## src/rtl/seq_alu.sv

```systemverilog
// rtl/seq_alu.sv - handshaked sequential ALU with optional iterative multiplier
//
// Purpose: accepts one operation at a time over a valid/ready request channel
// and returns a registered 2*WIDTH result (of:z), pos/neg/zero flags and an
// illegal-op flag over a valid/ready result channel. Single-cycle ops go
// IDLE -> DONE; multiply walks IDLE -> MUL (WIDTH shift-add steps) -> DONE.
//
// Build option: define SEQ_ALU_MUL_EN to include the MUL state and the
// shift-add multiplier. Without it op 0101 is reported as illegal.
//
// Ports:
//   clk        clock, rising edge
//   rst        asynchronous active-high reset
//   in_valid   operation request
//   in_ready   high only while IDLE
//   a, b       operands (WIDTH bits)
//   op         operation code (4 bits)
//   out_valid  result valid, held until out_ready
//   out_ready  consumer accepts result
//   z          low half of the 2*WIDTH result
//   of         high half of the 2*WIDTH result
//   cc         {pos, neg, zero} computed over the full 2*WIDTH result
//   err        illegal op code
module seq_alu #(
  parameter int WIDTH = 16
) (
  input  logic             clk,
  input  logic             rst,
  input  logic             in_valid,
  output logic             in_ready,
  input  logic [WIDTH-1:0] a,
  input  logic [WIDTH-1:0] b,
  input  logic [3:0]       op,
  output logic             out_valid,
  input  logic             out_ready,
  output logic [WIDTH-1:0] z,
  output logic [WIDTH-1:0] of,
  output logic [2:0]       cc,
  output logic             err
);

`ifdef SEQ_ALU_MUL_EN
  typedef enum logic [1:0] {IDLE, MUL, DONE} state_t;
`else
  typedef enum logic [1:0] {IDLE, DONE} state_t;
`endif

  state_t state, state_next;

  // Flags are derived from the full 2*WIDTH result, so a carry or borrow
  // in the high half participates in zero/neg.
  function automatic logic [2:0] flags(input logic [2*WIDTH-1:0] r);
    logic zero;
    logic neg;
    zero = (r == '0);
    neg  = r[2*WIDTH-1];
    return {!neg && !zero, neg, zero};
  endfunction

  // Single-cycle datapath, evaluated directly on the presented operands.
  logic [WIDTH:0]   sum_add;
  logic [WIDTH-1:0] res_lo;
  logic [WIDTH-1:0] res_hi;
  logic             res_err;

  always_comb begin
    sum_add = {1'b0, a} + {1'b0, b};
    res_lo  = '0;
    res_hi  = '0;
    res_err = 1'b0;
    case (op)
      4'b0000: begin
        res_lo = sum_add[WIDTH-1:0];
        res_hi = {{(WIDTH-1){1'b0}}, sum_add[WIDTH]};
      end
      4'b0001: res_lo = a & b;
      4'b0010: res_lo = a;
      4'b0011: res_lo = b;
      4'b0100: res_lo = ~a;
`ifdef SEQ_ALU_MUL_EN
      4'b0101: res_lo = '0;  // product comes from the MUL state instead
`endif
      4'b0110: begin
        res_lo = {a[WIDTH-2:0], 1'b0};
        res_hi = {{(WIDTH-1){1'b0}}, a[WIDTH-1]};
      end
      4'b0111: res_lo = {a[WIDTH-1], a[WIDTH-1:1]};
      4'b1000: begin
        res_lo = a - b;
        res_hi = (a < b) ? '1 : '0;
      end
      default: res_err = 1'b1;
    endcase
  end

`ifdef SEQ_ALU_MUL_EN
  localparam int CW = $clog2(WIDTH + 1);

  logic              is_mul;
  logic [CW-1:0]     cnt;
  logic [WIDTH-1:0]  a_r;
  // acc holds {partial product high half, remaining multiplier bits}; each
  // step conditionally adds A into the high half and shifts everything right.
  logic [2*WIDTH-1:0] acc;
  logic [WIDTH:0]     step_sum;
  logic [2*WIDTH-1:0] acc_next;
  logic               mul_last;

  assign is_mul   = (op == 4'b0101);
  assign step_sum = {1'b0, acc[2*WIDTH-1:WIDTH]} + (acc[0] ? {1'b0, a_r} : '0);
  assign acc_next = {step_sum, acc[WIDTH-1:1]};
  assign mul_last = (cnt == CW'(WIDTH - 1));
`endif

  // State register
  always_ff @(posedge clk or posedge rst) begin
    if (rst) state <= IDLE;
    else     state <= state_next;
  end

  // Next state and handshake outputs
  always_comb begin
    state_next = state;
    in_ready   = 1'b0;
    out_valid  = 1'b0;
    case (state)
      IDLE: begin
        in_ready = 1'b1;
        if (in_valid) begin
`ifdef SEQ_ALU_MUL_EN
          state_next = is_mul ? MUL : DONE;
`else
          state_next = DONE;
`endif
        end
      end
`ifdef SEQ_ALU_MUL_EN
      MUL: begin
        if (mul_last) state_next = DONE;
      end
`endif
      DONE: begin
        out_valid = 1'b1;
        if (out_ready) state_next = IDLE;
      end
      default: state_next = IDLE;
    endcase
  end

  // Result registers; they only change on acceptance or on the final
  // multiply step, so they stay stable while DONE waits for out_ready.
  always_ff @(posedge clk or posedge rst) begin
    if (rst) begin
      z   <= '0;
      of  <= '0;
      cc  <= '0;
      err <= 1'b0;
`ifdef SEQ_ALU_MUL_EN
      cnt <= '0;
      a_r <= '0;
      acc <= '0;
`endif
    end else begin
      case (state)
        IDLE: begin
          if (in_valid) begin
`ifdef SEQ_ALU_MUL_EN
            if (is_mul) begin
              a_r <= a;
              acc <= {{WIDTH{1'b0}}, b};
              cnt <= '0;
            end else begin
              z   <= res_lo;
              of  <= res_hi;
              cc  <= flags({res_hi, res_lo});
              err <= res_err;
            end
`else
            z   <= res_lo;
            of  <= res_hi;
            cc  <= flags({res_hi, res_lo});
            err <= res_err;
`endif
          end
        end
`ifdef SEQ_ALU_MUL_EN
        MUL: begin
          acc <= acc_next;
          cnt <= cnt + 1'b1;
          if (mul_last) begin
            z   <= acc_next[WIDTH-1:0];
            of  <= acc_next[2*WIDTH-1:WIDTH];
            cc  <= flags(acc_next);
            err <= 1'b0;
          end
        end
`endif
        default: ;
      endcase
    end
  end

endmodule

```

## config.mk

```make
export PLATFORM = ihp-sg13g2
export DESIGN_NAME = seq_alu
export DESIGN_NICKNAME = d
export VERILOG_FILES = /design/src/rtl/seq_alu.sv
export SDC_FILE = /design/constraint.sdc
export NUM_CORES = 1
export LEC_CHECK = 0
export BUFFER_PORTS_ARGS = -buffer_cell sg13g2_buf_4
export CAP_MARGIN = 20
export CORE_MARGIN = 20
export CORE_UTILIZATION = 55
export CTS_CLUSTER_DIAMETER = 30
export CTS_CLUSTER_SIZE = 7
export DETAILED_ROUTE_END_ITERATION = 10
export MAX_ROUTING_LAYER = Metal4
export PLACE_DENSITY_LB_ADDON = 0.3
export SLEW_MARGIN = 0
export SYNTH_ARGS = -nofsm -noshare
export SYNTH_HDL_FRONTEND = slang
export SYNTH_SLANG_ARGS = --single-unit
```

## constraint.sdc

```tcl
create_clock -name clk -period 2.4 [get_ports clk]
set_input_delay 0.48 -clock clk [delete_from_list [all_inputs] [get_ports clk]]
set_output_delay 0.48 -clock clk [all_outputs]
set_load 0.03 [all_outputs]
```

### After elaboration in Yosys (flattened, before gate mapping)

Cells that the tools add are included.

| storage, ports and cells | value |
|---|---|
| flip-flop bits (word level) | 38 |
| input bits | 40 |
| output and inout bits | 38 |
| logic and storage cells | 38 |

| operators by class | value |
|---|---|
| $add $sub $neg | 2 |
| order comparisons | 1 |
| eq/ne operators | 10 |
| mux-type cells | 9 |
| bitwise operators | 2 |
| reduce and logical (&&, ||, !) cells | 9 |

Operators with widths:

| operator | number |
|---|---|
| $pmux 16 s8 | 1 |
| $pmux 16 s3 | 1 |
| $logic_not 32->1 | 1 |
| $add 16x16->17 | 1 |
| $and 16x16->16 | 1 |
| $lt 16x16->1 | 1 |
| $mux 16 | 1 |
| $not 16->16 | 1 |
| $sub 16x16->16 | 1 |
| $eq 4x3->1 const B | 3 |
| $eq 4x2->1 const B | 2 |
| $reduce_or 8->1 | 1 |
| $eq 4x1->1 const B | 1 |
| $eq 4x4->1 const B | 1 |
| $logic_not 4->1 | 1 |
| $mux 2 | 2 |
| $ne 2x2->1 const B | 2 |
| $pmux 2 s2 | 1 |
| $reduce_and 2->1 | 2 |
| $mux 1 | 3 |
| $eq 2x1->1 const B | 1 |
| $logic_not 1->1 | 2 |
| $logic_not 2->1 | 1 |
| $logic_and 1x1->1 | 1 |

### Depth between registers and ports, before layout

Gate-level depths: netlist of run 1.

| depth | value |
|---|---|
| depth after elaboration | 6 |
| mapped depth | 14 |
| mapped depth without buffers | 11 |

### Worst setup path after synthesis of run 1

Ideal clock, no wire load.

| timing path | value |
|---|---|
| path type | input to register |
| from | in b[0] |
| to | reg cc[2] |
| setup time | 0.118 ns |
| arrival | 2.140 ns |
| slack | 0.142 ns |
| stages | 13 |
| path buffers | 2 |
| cell sequence | buf_16 -> nor2b_2 -> a221oi_1 -> a221oi_1 -> buf_4 -> nor2_1 -> o21ai_1 -> a21oi_2 -> o21ai_1 -> mux2_1 -> a221oi_1 -> nand4_1 -> and2_1 |

| on the way | value |
|---|---|
| word-level cells in the longest chain between the ends | 6 |
| elaborated cells between the ends (all ways) | 11 |
| classes of those cells | add/sub (2); order compare (1); mux (3); bitwise (1); reduce/logical (4) |

Ends and longest elaborated chain:

| element | line | text |
|---|---|---|
| start: declaration | 32 | `input logic [WIDTH-1:0] b,` |
| $lt 16x16->1 | 90 | `res_hi = (a < b) ? '1 : '0;` |
| $mux 16 | 90 |  |
| $pmux 16 s3 | 71 | `case (op)` |
| $logic_not 32->1 | 55 | `zero = (r == '0);` |
| $logic_not 1->1 | 57 | `return {!neg && !zero, neg, zero};` |
| $logic_and 1x1->1 * | 57 |  |
| end signal: assignment | 181 | `cc <= flags({res_hi, res_lo});` |
| end: declaration | 38 | `output logic [2:0] cc,` |

Every way passes the cells marked *; elsewhere a longest branch is shown, timed or not.
A chain may end at the register's enable or synchronous reset.

### Worst setup path in the final report of run 1

Ends and elaborated chain as after synthesis.

==> metrics.cfg, run 1 <==
[outcome]
outcome = completed

[pwr]
power_density_mw_per_mm2 = 166
power_w = 0.00146
p_leak_nw = 339
peakVddDrop_v = 0.00260

[timing]
report.final.slew_viol_count = 0
drv_fanout = 0
whs_ns = 0.288
hold_viol = 0
grt_setup_unrepaired = no
finalClockSkew_ns = 0.00285
period_share = 0.942
timing.final.crit_period_ns = 2.26
worst_pin_slew_ns = 0.586
setup_viol = 0
fmax_mhz = 442
relSlewSlack = 0.766

[floorplan]
pin_count = 78
rows = 30
tap_cells = 0
die-height_um = 159
fp.coreArea_mm2 = 0.0134
die_w_um = 159
initial_core_util = 0.577
die-area_mm2 = 0.0252

[layout]
syn_to_final_growth_pct = 13.5
fillers = 748
layout.nets = 828
ff_latch_area_mm2 = 0.00108
drive_gt1_frac = 0.155
final_common_cell = buf_1
final_cell_mix = buf_1, o21ai_1, buf_4
multiInputGateArea_mm2 = 0.00550
antenna_cells = 0

[hold_path]
min_path_type = reg -> reg
worstHoldStart = z[8]
hold_depth = 2

[critical_path]
worstSetupEndpoint = cc[2]
cp-start-kind = input pin
crit_required_ns = 2.48
rr_endpoint = cc[2]
r2r_start = state[0]
crit_type = in -> reg
critPathLaunch = b[0]
worstSetupEndpointType = flip-flop
reg2regPathDepth = 11
path_max_fanout = 6
r2r_slack_ns = 0.83
crit_arrival_ns = 2.34

[detailed_routing]
ant_nets = 0
routed_wl_um = 19600
wl_per_cell_um = 24.8
drcViolationCount = 0
first_pass_iters = 5
via_count = 5365
drtIter0Drc = 453
viasPerCell = 6.81

[clocking]
cts_tree = built
path_clk_slew_ns = 0.05
htreeDepth = 2
clock-sinks = 22
clk_latency_ns = 0.19
cts_hold_buffers = 0
cts_buffers = 5
cts_root_buf = buf_4
clk_path_buf_depth = 2

[yosys]
ys.flop_type = dfrbpq_1
syn_area_mm2 = 0.00776
ys_warn_count = 1
netlist_instances = 676
ys_types = 42
synth_top_area_frac = 0.139
avgSynthCellArea_um2 = 11.5
synth.largest_area_cell = dfrbpq_1
synth_fp_nets = 716
ys_seq_elements = 22
seq_area_frac_synth = 0.139
synth_area_leaders = dfrbpq_1, o21ai_1, nand2_1

[global_routing]
grt_overflow = 0
grt_max_degree = 9
grt_util_all_layers = 0.140
grt_pass1_vias = 4968
grt_pass1_wl_um = 31200
antenna_found_initial = 0

[place]
portBuffers = 77
gp_congestion = 0.745
dp_hpwl_um = 16300

[run]
drv_cap = 0

-- critical path: stages --
cell      delay, ns
buf_4          0.08
nor2b_2        0.13
a221oi_1       0.09
a221oi_1       0.17
buf_2          0.15
nor2_1         0.07
o21ai_1        0.20
a21oi_2        0.15
o21ai_1        0.13
mux2_1         0.19
a221oi_1       0.21
nand4_1        0.19
and2_1         0.10
-- final cells by class --
| cell class | instances | share of cell area |
|---|---|---|
| clock buffers | 5 | 0.00824 |
| clock inverters | 2 | 0.00124 |
| inverters | 36 | 0.0227 |
| multi-input cells | 537 | 0.625 |
| flip-flops and latches | 22 | 0.122 |
| repair buffers | 186 | 0.221 |
-- through the flow --
stage                      util  cells  setup slack [ns]  setup TNS [ns]  instance area (um2)
after floorplan               -    676             0.142               0                 7760
after global placement    0.647    778           0.00705               0                 8700
after detailed placement  0.647    778           -0.0336         -0.0363                 8700
after CTS                 0.654    785             0.168               0                 8790
after global routing      0.655    788            0.0101               0                 8810
final                     0.655    788             0.139               0                 8810
-- flip-flops by register name, indices dropped and copies added (netlist names) --
name	cells
cc	2
err	1
of	2
state	1
z	16
-- kinds of logic after synthesis --
group,Yosys count,synth area share
xor gates and xnor gates,25,0.0468
DFF,22,0.139
and+or+nand+nor,299,0.356
AOI/OAI and AO/OA,193,0.259
muxes,20,0.0477
buffers and inverters,117,0.152
-- power breakdown --
part	switching, W	internal [W]
registers	0.0000235	0.000577
clock network	0.0000852	0.0000794
logic	0.000402	0.000297
total	0.000510	0.000953
-- worst min-delay path by stage --
stage	end	slack (ns)
final	z[8]	0.29
after global routing	z[15]	0.31
after CTS	z[8]	0.29
after detailed placement	z[8]	0.28
after global placement	z[9]	0.28
after floorplan	z[5]	0.35
-- repair_timing --
action / CTS / global route
setup buffers: 0 / 3
setup endpoints to repair: 0 / 2
resized for setup: 0 / 0
endpoints found under the hold margin: 0 / 0
-- layer usage --
metal / track usage / wire length, um / part of all wire / up-vias
Metal2: 0.252 / 9310 / 0.48 / 2468
Metal5: - / 0 / 0 / -
Metal3: 0.160 / 8970 / 0.46 / 292
Metal1: - / - / - / 2605
Metal4: 0.00214 / 1280 / 0.065 / 0
-- cells in the mapped netlist, types with 2 or more instances --
cell type / count
buf_1: 46
and2_1: 23
nor2_1: 48
xor2_1: 13
nand2b_2: 4
or4_1: 2
nor4_2: 4
mux2_1: 16
nor2b_1: 19
nor3_1: 20
xnor2_1: 12
or2_1: 14
nand3_1: 21
dfrbpq_1: 22
buf_8: 8
or2_2: 2
and4_1: 7
a21o_1: 15
a21oi_1: 30
nand2_1: 66
buf_16: 5
nand2b_1: 20
nand4_1: 15
nor2_2: 5
nor4_1: 10
or3_1: 4
and3_1: 9
o21ai_1: 96
inv_2: 2
nor2b_2: 2
mux2_2: 4
inv_1: 34
a22oi_1: 22
buf_2: 16
buf_4: 6
a221oi_1: 28
No activity file was read; power rests on OpenSTA's default activity.
==> inputs of run 2 (changes only) <==
--- a/config.mk
+++ b/config.mk
@@ -8,7 +8,7 @@
 export BUFFER_PORTS_ARGS = -buffer_cell sg13g2_buf_4
 export CAP_MARGIN = 20
 export CORE_MARGIN = 20
-export CORE_UTILIZATION = 55
+export CORE_UTILIZATION = 62
 export CTS_CLUSTER_DIAMETER = 30
 export CTS_CLUSTER_SIZE = 7
 export DETAILED_ROUTE_END_ITERATION = 10
==> constraint.sdc (replaced) <==
create_clock -name clk -period 2.9 [get_ports clk]
set_input_delay 0.58 -clock clk [delete_from_list [all_inputs] [get_ports clk]]
set_output_delay 0.58 -clock clk [all_outputs]
set_load 0.03 [all_outputs]
==> run 2 against run 1 <==
Effect of this change:
- non-clock buffer count is 42 lower
- combinational power is 20% lower
- setup slack better by 0.11 ns
- hold slack worse by 0.0013 ns
- power is 19% lower
- flip-flop and latch count stayed put
- clock skew hardly changed
- sequential share of layout area is 0.49 points higher
- via count is 1.5% lower
- largest power group unchanged
==> metrics.cfg, run 2 (same netlist as run 1, synthesis figures left out) <==
[timing]
hold_viol = 0  ; unchanged
layout_setup_ws_ns = 0.248  ; +0.109 ns
fin_setup_tns_ns = 0  ; unchanged
grt_setup_unrepaired = no
relSlewSlack = 0.688  ; -0.0784
report.final.slew_viol_count = 0  ; unchanged
finalClockSkew_ns = 0.00299  ; +0.000139 ns
period_share = 0.915
fmax_mhz = 377
worst_pin_slew_ns = 0.783  ; +0.197 ns
timing.final.crit_period_ns = 2.65
setup_viol = 0  ; unchanged
drv_fanout = 0  ; unchanged

[layout]
top_regs = z: 16 flops, cc: 2 flops, of: 2 flops
top_register = z
layout.nets = 786  ; -5.1%
drive_gt1_frac = 0.149  ; -0.00603
syn_to_final_growth_pct = 9.12
final_cell_mix = o21ai_1, buf_4, nand2_1, buf_1, nor2_1
fillers = 615  ; -18%
antenna_cells = 0  ; unchanged
largest_reg_flops = 16  ; unchanged
final_common_cell = o21ai_1

[place]
dp_hpwl_um = 16300  ; -0.17%
portBuffers = 77  ; unchanged
gp_congestion = 0.752  ; +0.97%
place_ws_ns = 0.0966  ; +0.130 ns

[detailed_routing]
first_pass_iters = 5  ; unchanged
via_count = 5287  ; -1.5%
wl_per_cell_um = 25.9  ; +4.4%
drtIter0Drc = 604  ; +33%
drcViolationCount = 0  ; unchanged
routed_wl_um = 19300  ; -1.2%
viasPerCell = 7.09  ; +4.1%
ant_nets = 0  ; unchanged

[clocking]
htreeDepth = 2  ; unchanged
clk_path_buf_depth = 2  ; unchanged
path_clk_slew_ns = 0.04  ; about the same
cts_root_buf = buf_4
post_cts_resized = 0  ; unchanged
cts_hold_buffers = 0  ; unchanged
cts_setup_buffers = 0  ; unchanged
clk_latency_ns = 0.19  ; about the same
clock-sinks = 22  ; unchanged
cts_buffers = 5  ; unchanged
cts_tree = built

[critical_path]
path_max_fanout = 5  ; -1
slowest_stage = a221oi_1
crit_chain = buf_4 > nor2b_2 > a221oi_1 > a221oi_1 > nor2_1 > o21ai_1 > a21oi_2 > nor3_1 > mux2_1 > a221oi_1 > nand4_1 > and2_1
worstSetupEndpointType = flip-flop
crit_required_ns = 2.97  ; +0.49 ns
cpMostUsedCell = a221oi_1
critPathMaxStageDelay_ns = 0.38  ; +0.17 ns
crit_arrival_ns = 2.73  ; +0.39 ns
crit_type = in -> reg
cp-start-kind = input pin

[outcome]
outcome = completed

[floorplan]
rows = 28  ; -6.7%
initial_core_util = 0.659  ; +0.0812
tap_cells = 0  ; unchanged
die-area_mm2 = 0.0231  ; -8.5%
die_w_um = 152  ; -4.3%
fp.coreArea_mm2 = 0.0118  ; -12%
die-height_um = 152  ; -4.3%
pin_count = 78  ; unchanged

[global_routing]
antenna_found_initial = 0  ; unchanged
grt_pass1_vias = 4977  ; +0.18%
grt_util_all_layers = 0.157  ; +0.0164
grt_pass1_wl_um = 31700  ; +1.5%
grt_overflow = 0  ; unchanged
grt_max_degree = 9  ; unchanged

[pwr]
power_frac_seq = 0.421  ; +0.011
comb_power_share = 0.472  ; -0.005
swShare = 0.346  ; -0.00255
peakVddDrop_v = 0.00271  ; +4.2%
p_leak_nw = 257  ; -24%
switching_power_w = 0.000409  ; -20%
pwr-share-clk = 0.107  ; -0.006
power_density_mw_per_mm2 = 139  ; -16%
cellInternalPower_w = 0.000772  ; -19%

[run]
drv_cap = 0  ; unchanged

[hold_path]
min_path_type = reg -> reg

## run 2: layout make-up
class | instances | area (um2) | share of cell area
clock buffer | 5 | 72.6 | 0.00857
timing repair buffer | 144 | 1610 | 0.190
clock inverter | 2 | 10.9 | 0.00129
inverter | 36 | 200 | 0.0236
sequential | 22 | 1080 | 0.127
multi-input combinational | 537 | 5500 | 0.650
## run 2: final timing paths
check | cells after the start | endpoint | startpoint | slack, ns
min reg2reg | 2 | z[4] | z[4] | 0.29
min in group asynchronous | 2 | z[4] | rst | 0.65
max reg2reg | 11 | cc[2] | state[0] | 1.13
max | 12 | cc[2] | b[0] | 0.25
min | 2 | z[4] | z[4] | 0.29
max in group asynchronous | 5 | z[14] | rst | 1.54
## run 2: worst max-delay path, delay by kind of cell
family	cells	cell delay (ns)
buffers and inverters	1	0.07
multiplexers	1	0.20
AND/OR/NAND/NOR	5	0.75
AO/OA/AOI/OAI	5	1.11
## run 2: per-layer routing
metal | up-vias | global-route usage | wire (um)
Metal5 | - | - | 0
Metal4 | 0 | 0.00177 | 1640
Metal3 | 366 | 0.175 | 8910
Metal2 | 2397 | 0.287 | 8780
Metal1 | 2524 | - | -
## run 2: through the flow
step                      hold slack [ns]  utilization  instance area, um2  total power, W  instances
after floorplan                     0.352            -                7760        0.000886        676
after global placement              0.277        0.712                8390         0.00103        739
after detailed placement            0.279        0.712                8390         0.00105        739
after CTS                           0.290        0.719                8470         0.00118        746
after global routing                0.299        0.719                8470         0.00124        746
final                               0.287        0.719                8470         0.00118        746
## run 2: power groups by stage
stage	registers [W]	clock network, W	logic [W]
2_1_floorplan	0.000546	0	0.000340
3_3_place_gp	0.000501	0	0.000531
3_5_place_dp	0.000503	0	0.000547
4_1_cts	0.000499	0.000128	0.000549
5_1_grt	0.000503	0.000141	0.000601
6_report	0.000498	0.000126	0.000557
==> inputs of run 3 (changes only) <==
--- a/config.mk
+++ b/config.mk
@@ -10,9 +10,8 @@
 export CORE_MARGIN = 20
 export CORE_UTILIZATION = 62
 export CTS_CLUSTER_DIAMETER = 30
-export CTS_CLUSTER_SIZE = 7
+export CTS_CLUSTER_SIZE = 6
 export DETAILED_ROUTE_END_ITERATION = 10
-export MAX_ROUTING_LAYER = Metal4
 export PLACE_DENSITY_LB_ADDON = 0.3
 export SLEW_MARGIN = 0
 export SYNTH_ARGS = -nofsm -noshare
==> constraint.sdc (replaced) <==
create_clock -name clk -period 2.9 [get_ports clk]
set_input_delay 0.58 -clock clk [delete_from_list [all_inputs] [get_ports clk]]
set_output_delay 0.58 -clock clk [all_outputs]
set_load 0.1 [all_outputs]
==> run 3 against run 2 <==
Effect of this change:
- first-iteration DRC count down 6.3%
- largest power group unchanged
- via count increased by 0.49%
- sequential share of layout area did not move
- largest cell class unchanged
- clock power hardly changed
- highest routed layer is now Metal5
- combinational power increased by 29%
==> metrics.cfg, run 3 (same netlist as run 1, synthesis figures left out) <==
[critical_path]
cpMostUsedCell = a221oi_1
slowest_stage = a221oi_1
crit_type = in -> reg
crit_chain = buf_4 > nor2b_2 > a221oi_1 > a221oi_1 > nor2_1 > o21ai_1 > a21oi_2 > nor3_1 > mux2_1 > a221oi_1 > nand4_1 > and2_1
crit_arrival_ns = 2.75  ; +0.02 ns
r2r_slack_ns = 1.18  ; +0.05 ns
cp-start-kind = input pin
r2r_start = state[0]
critPathLaunch = b[0]
rr_endpoint = cc[2]
reg2regPathDepth = 11  ; unchanged
crit_required_ns = 2.97  ; about the same
path_max_fanout = 5  ; unchanged
critPathMaxStageDelay_ns = 0.38  ; about the same
worstSetupEndpointType = flip-flop

[global_routing]
grt_util_all_layers = 0.113  ; -0.0438
grt_overflow = 0  ; unchanged
grt_pass1_wl_um = 31700  ; about the same
grt_pass1_vias = 4944  ; -0.66%
antenna_found_initial = 0  ; unchanged
grt_max_degree = 9  ; unchanged

[hold_path]
min_path_type = reg -> reg
holdPathEnd = z[4]
hold_depth = 2  ; unchanged
worstHoldStart = z[4]

[floorplan]
die_w_um = 152  ; unchanged
fp.coreArea_mm2 = 0.0118  ; unchanged
die-area_mm2 = 0.0231  ; unchanged
rows = 28  ; unchanged
tap_cells = 0  ; unchanged
initial_core_util = 0.659  ; unchanged
pin_count = 78  ; unchanged
die-height_um = 152  ; unchanged

[place]
portBuffers = 77  ; unchanged
dp_hpwl_um = 16300  ; unchanged
gp_congestion = 0.600  ; -20%
dp.cells = 739  ; unchanged

[clocking]
cts_tree = built
post_cts_resized = 0  ; unchanged
htreeDepth = 2  ; unchanged
cts_root_buf = buf_4
clk_path_buf_depth = 2  ; unchanged
path_clk_slew_ns = 0.04  ; about the same
clk_latency_ns = 0.19  ; about the same
cts_setup_buffers = 0  ; unchanged
clock-sinks = 22  ; unchanged
cts_hold_buffers = 0  ; unchanged
cts_buffers = 5  ; unchanged

[pwr]
p_leak_nw = 257  ; unchanged
power_density_mw_per_mm2 = 159  ; +14%
peakVddDrop_v = 0.00324  ; +19%
power_w = 0.00134  ; +14%

[layout]
fillers = 615  ; unchanged
drive_gt1_frac = 0.149  ; unchanged
final_cell_mix = o21ai_1, buf_4, nand2_1, buf_1, nor2_1
instances_no_fill = 746  ; unchanged
syn_to_final_growth_pct = 9.12  ; unchanged
final_common_cell = o21ai_1
antenna_cells = 0  ; unchanged
layout.nets = 786  ; unchanged
top_regs = z: 16 flops, cc: 2 flops, of: 2 flops
largest_reg_flops = 16  ; unchanged
top_register = z
final_core_util = 0.719  ; unchanged

[detailed_routing]
wl_per_cell_um = 25.9  ; about the same
ant_nets = 0  ; unchanged
drcViolationCount = 0  ; unchanged
viasPerCell = 7.12  ; +0.49%
dr_wl_metal4_um = 1610  ; -2.1%
route.metal3.wl_um = 8880  ; -0.26%
via_count = 5313  ; +0.49%
top_layer = Metal5
wl_metal2_um = 8810  ; +0.35%
drtIter0Drc = 566  ; -6.3%
routed_wl_um = 19300  ; about the same
first_pass_iters = 5  ; unchanged

[timing]
drv_fanout = 0  ; unchanged
finalClockSkew_ns = 0.00283  ; -0.000163 ns
period_share = 0.922  ; +0.00786
fin_setup_tns_ns = 0  ; unchanged
setup_viol = 0  ; unchanged
fmax_mhz = 374  ; -0.85%
worst_pin_slew_ns = 0.772  ; -0.0106 ns
timing.final.crit_period_ns = 2.67  ; +0.0228 ns
relSlewSlack = 0.692  ; +0.00422
report.final.slew_viol_count = 0  ; unchanged
hold_viol = 0  ; unchanged
grt_setup_unrepaired = no

[outcome]
outcome = completed

[run]
drv_cap = 0  ; unchanged

-- run 3: cell counts in the layout (fill, tap and decap cells not counted) --
No cell type changed its count.
-- run 3: worst max-delay path by stage --
stage                     depth (start not counted)  slack [ns]  endpoint
after floorplan                                  13        0.54     cc[2]
after global placement                           13        0.16     cc[2]
after detailed placement                         12         0.1     cc[2]
after CTS                                        12        0.29     cc[2]
after global routing                             12        0.12     cc[2]
final                                            12        0.23     cc[2]
-- run 3: power by group --
| part | total [W] | internal, W | switching [W] |
|---|---|---|---|
| clock network | 0.000126 | 0.0000654 | 0.0000605 |
| logic | 0.000720 | 0.000233 | 0.000487 |
| registers | 0.000498 | 0.000478 | 0.0000201 |
| total | 0.00134 | 0.000776 | 0.000568 |
-- run 3: area by class of cell --
type,count,area [um2],area share
Clock buffer,5,72.6,0.00857
Sequential cell,22,1080,0.127
Inverter,36,200,0.0236
Clock inverter,2,10.9,0.00129
Timing Repair Buffer,144,1610,0.190
Multi-Input combinational cell,537,5500,0.650
-- run 3: per-layer routing --
metal   global-route usage  up-vias
Metal1                   -     2525
Metal2               0.287     2409
Metal4             0.00177        4
Metal3               0.176      375
Metal5                   0        -
-- run 3: critical path: cells and delay by family --
family                 cells  cell delay (ns)
multiplexers               1             0.20
AO/OA/AOI/OAI              5             1.14
buffers and inverters      1             0.07
AND/OR/NAND/NOR            5             0.76
-- run 3: through the flow --
stage | cell area [um2] | hold WS [ns] | setup WS [ns]
finish | 8470 | 0.287 | 0.225
global route | 8470 | 0.299 | 0.118
CTS | 8470 | 0.290 | 0.291
detailed placement | 8390 | 0.279 | 0.0966
global placement | 8390 | 0.277 | 0.155
floorplan | 7760 | 0.534 | 0.542
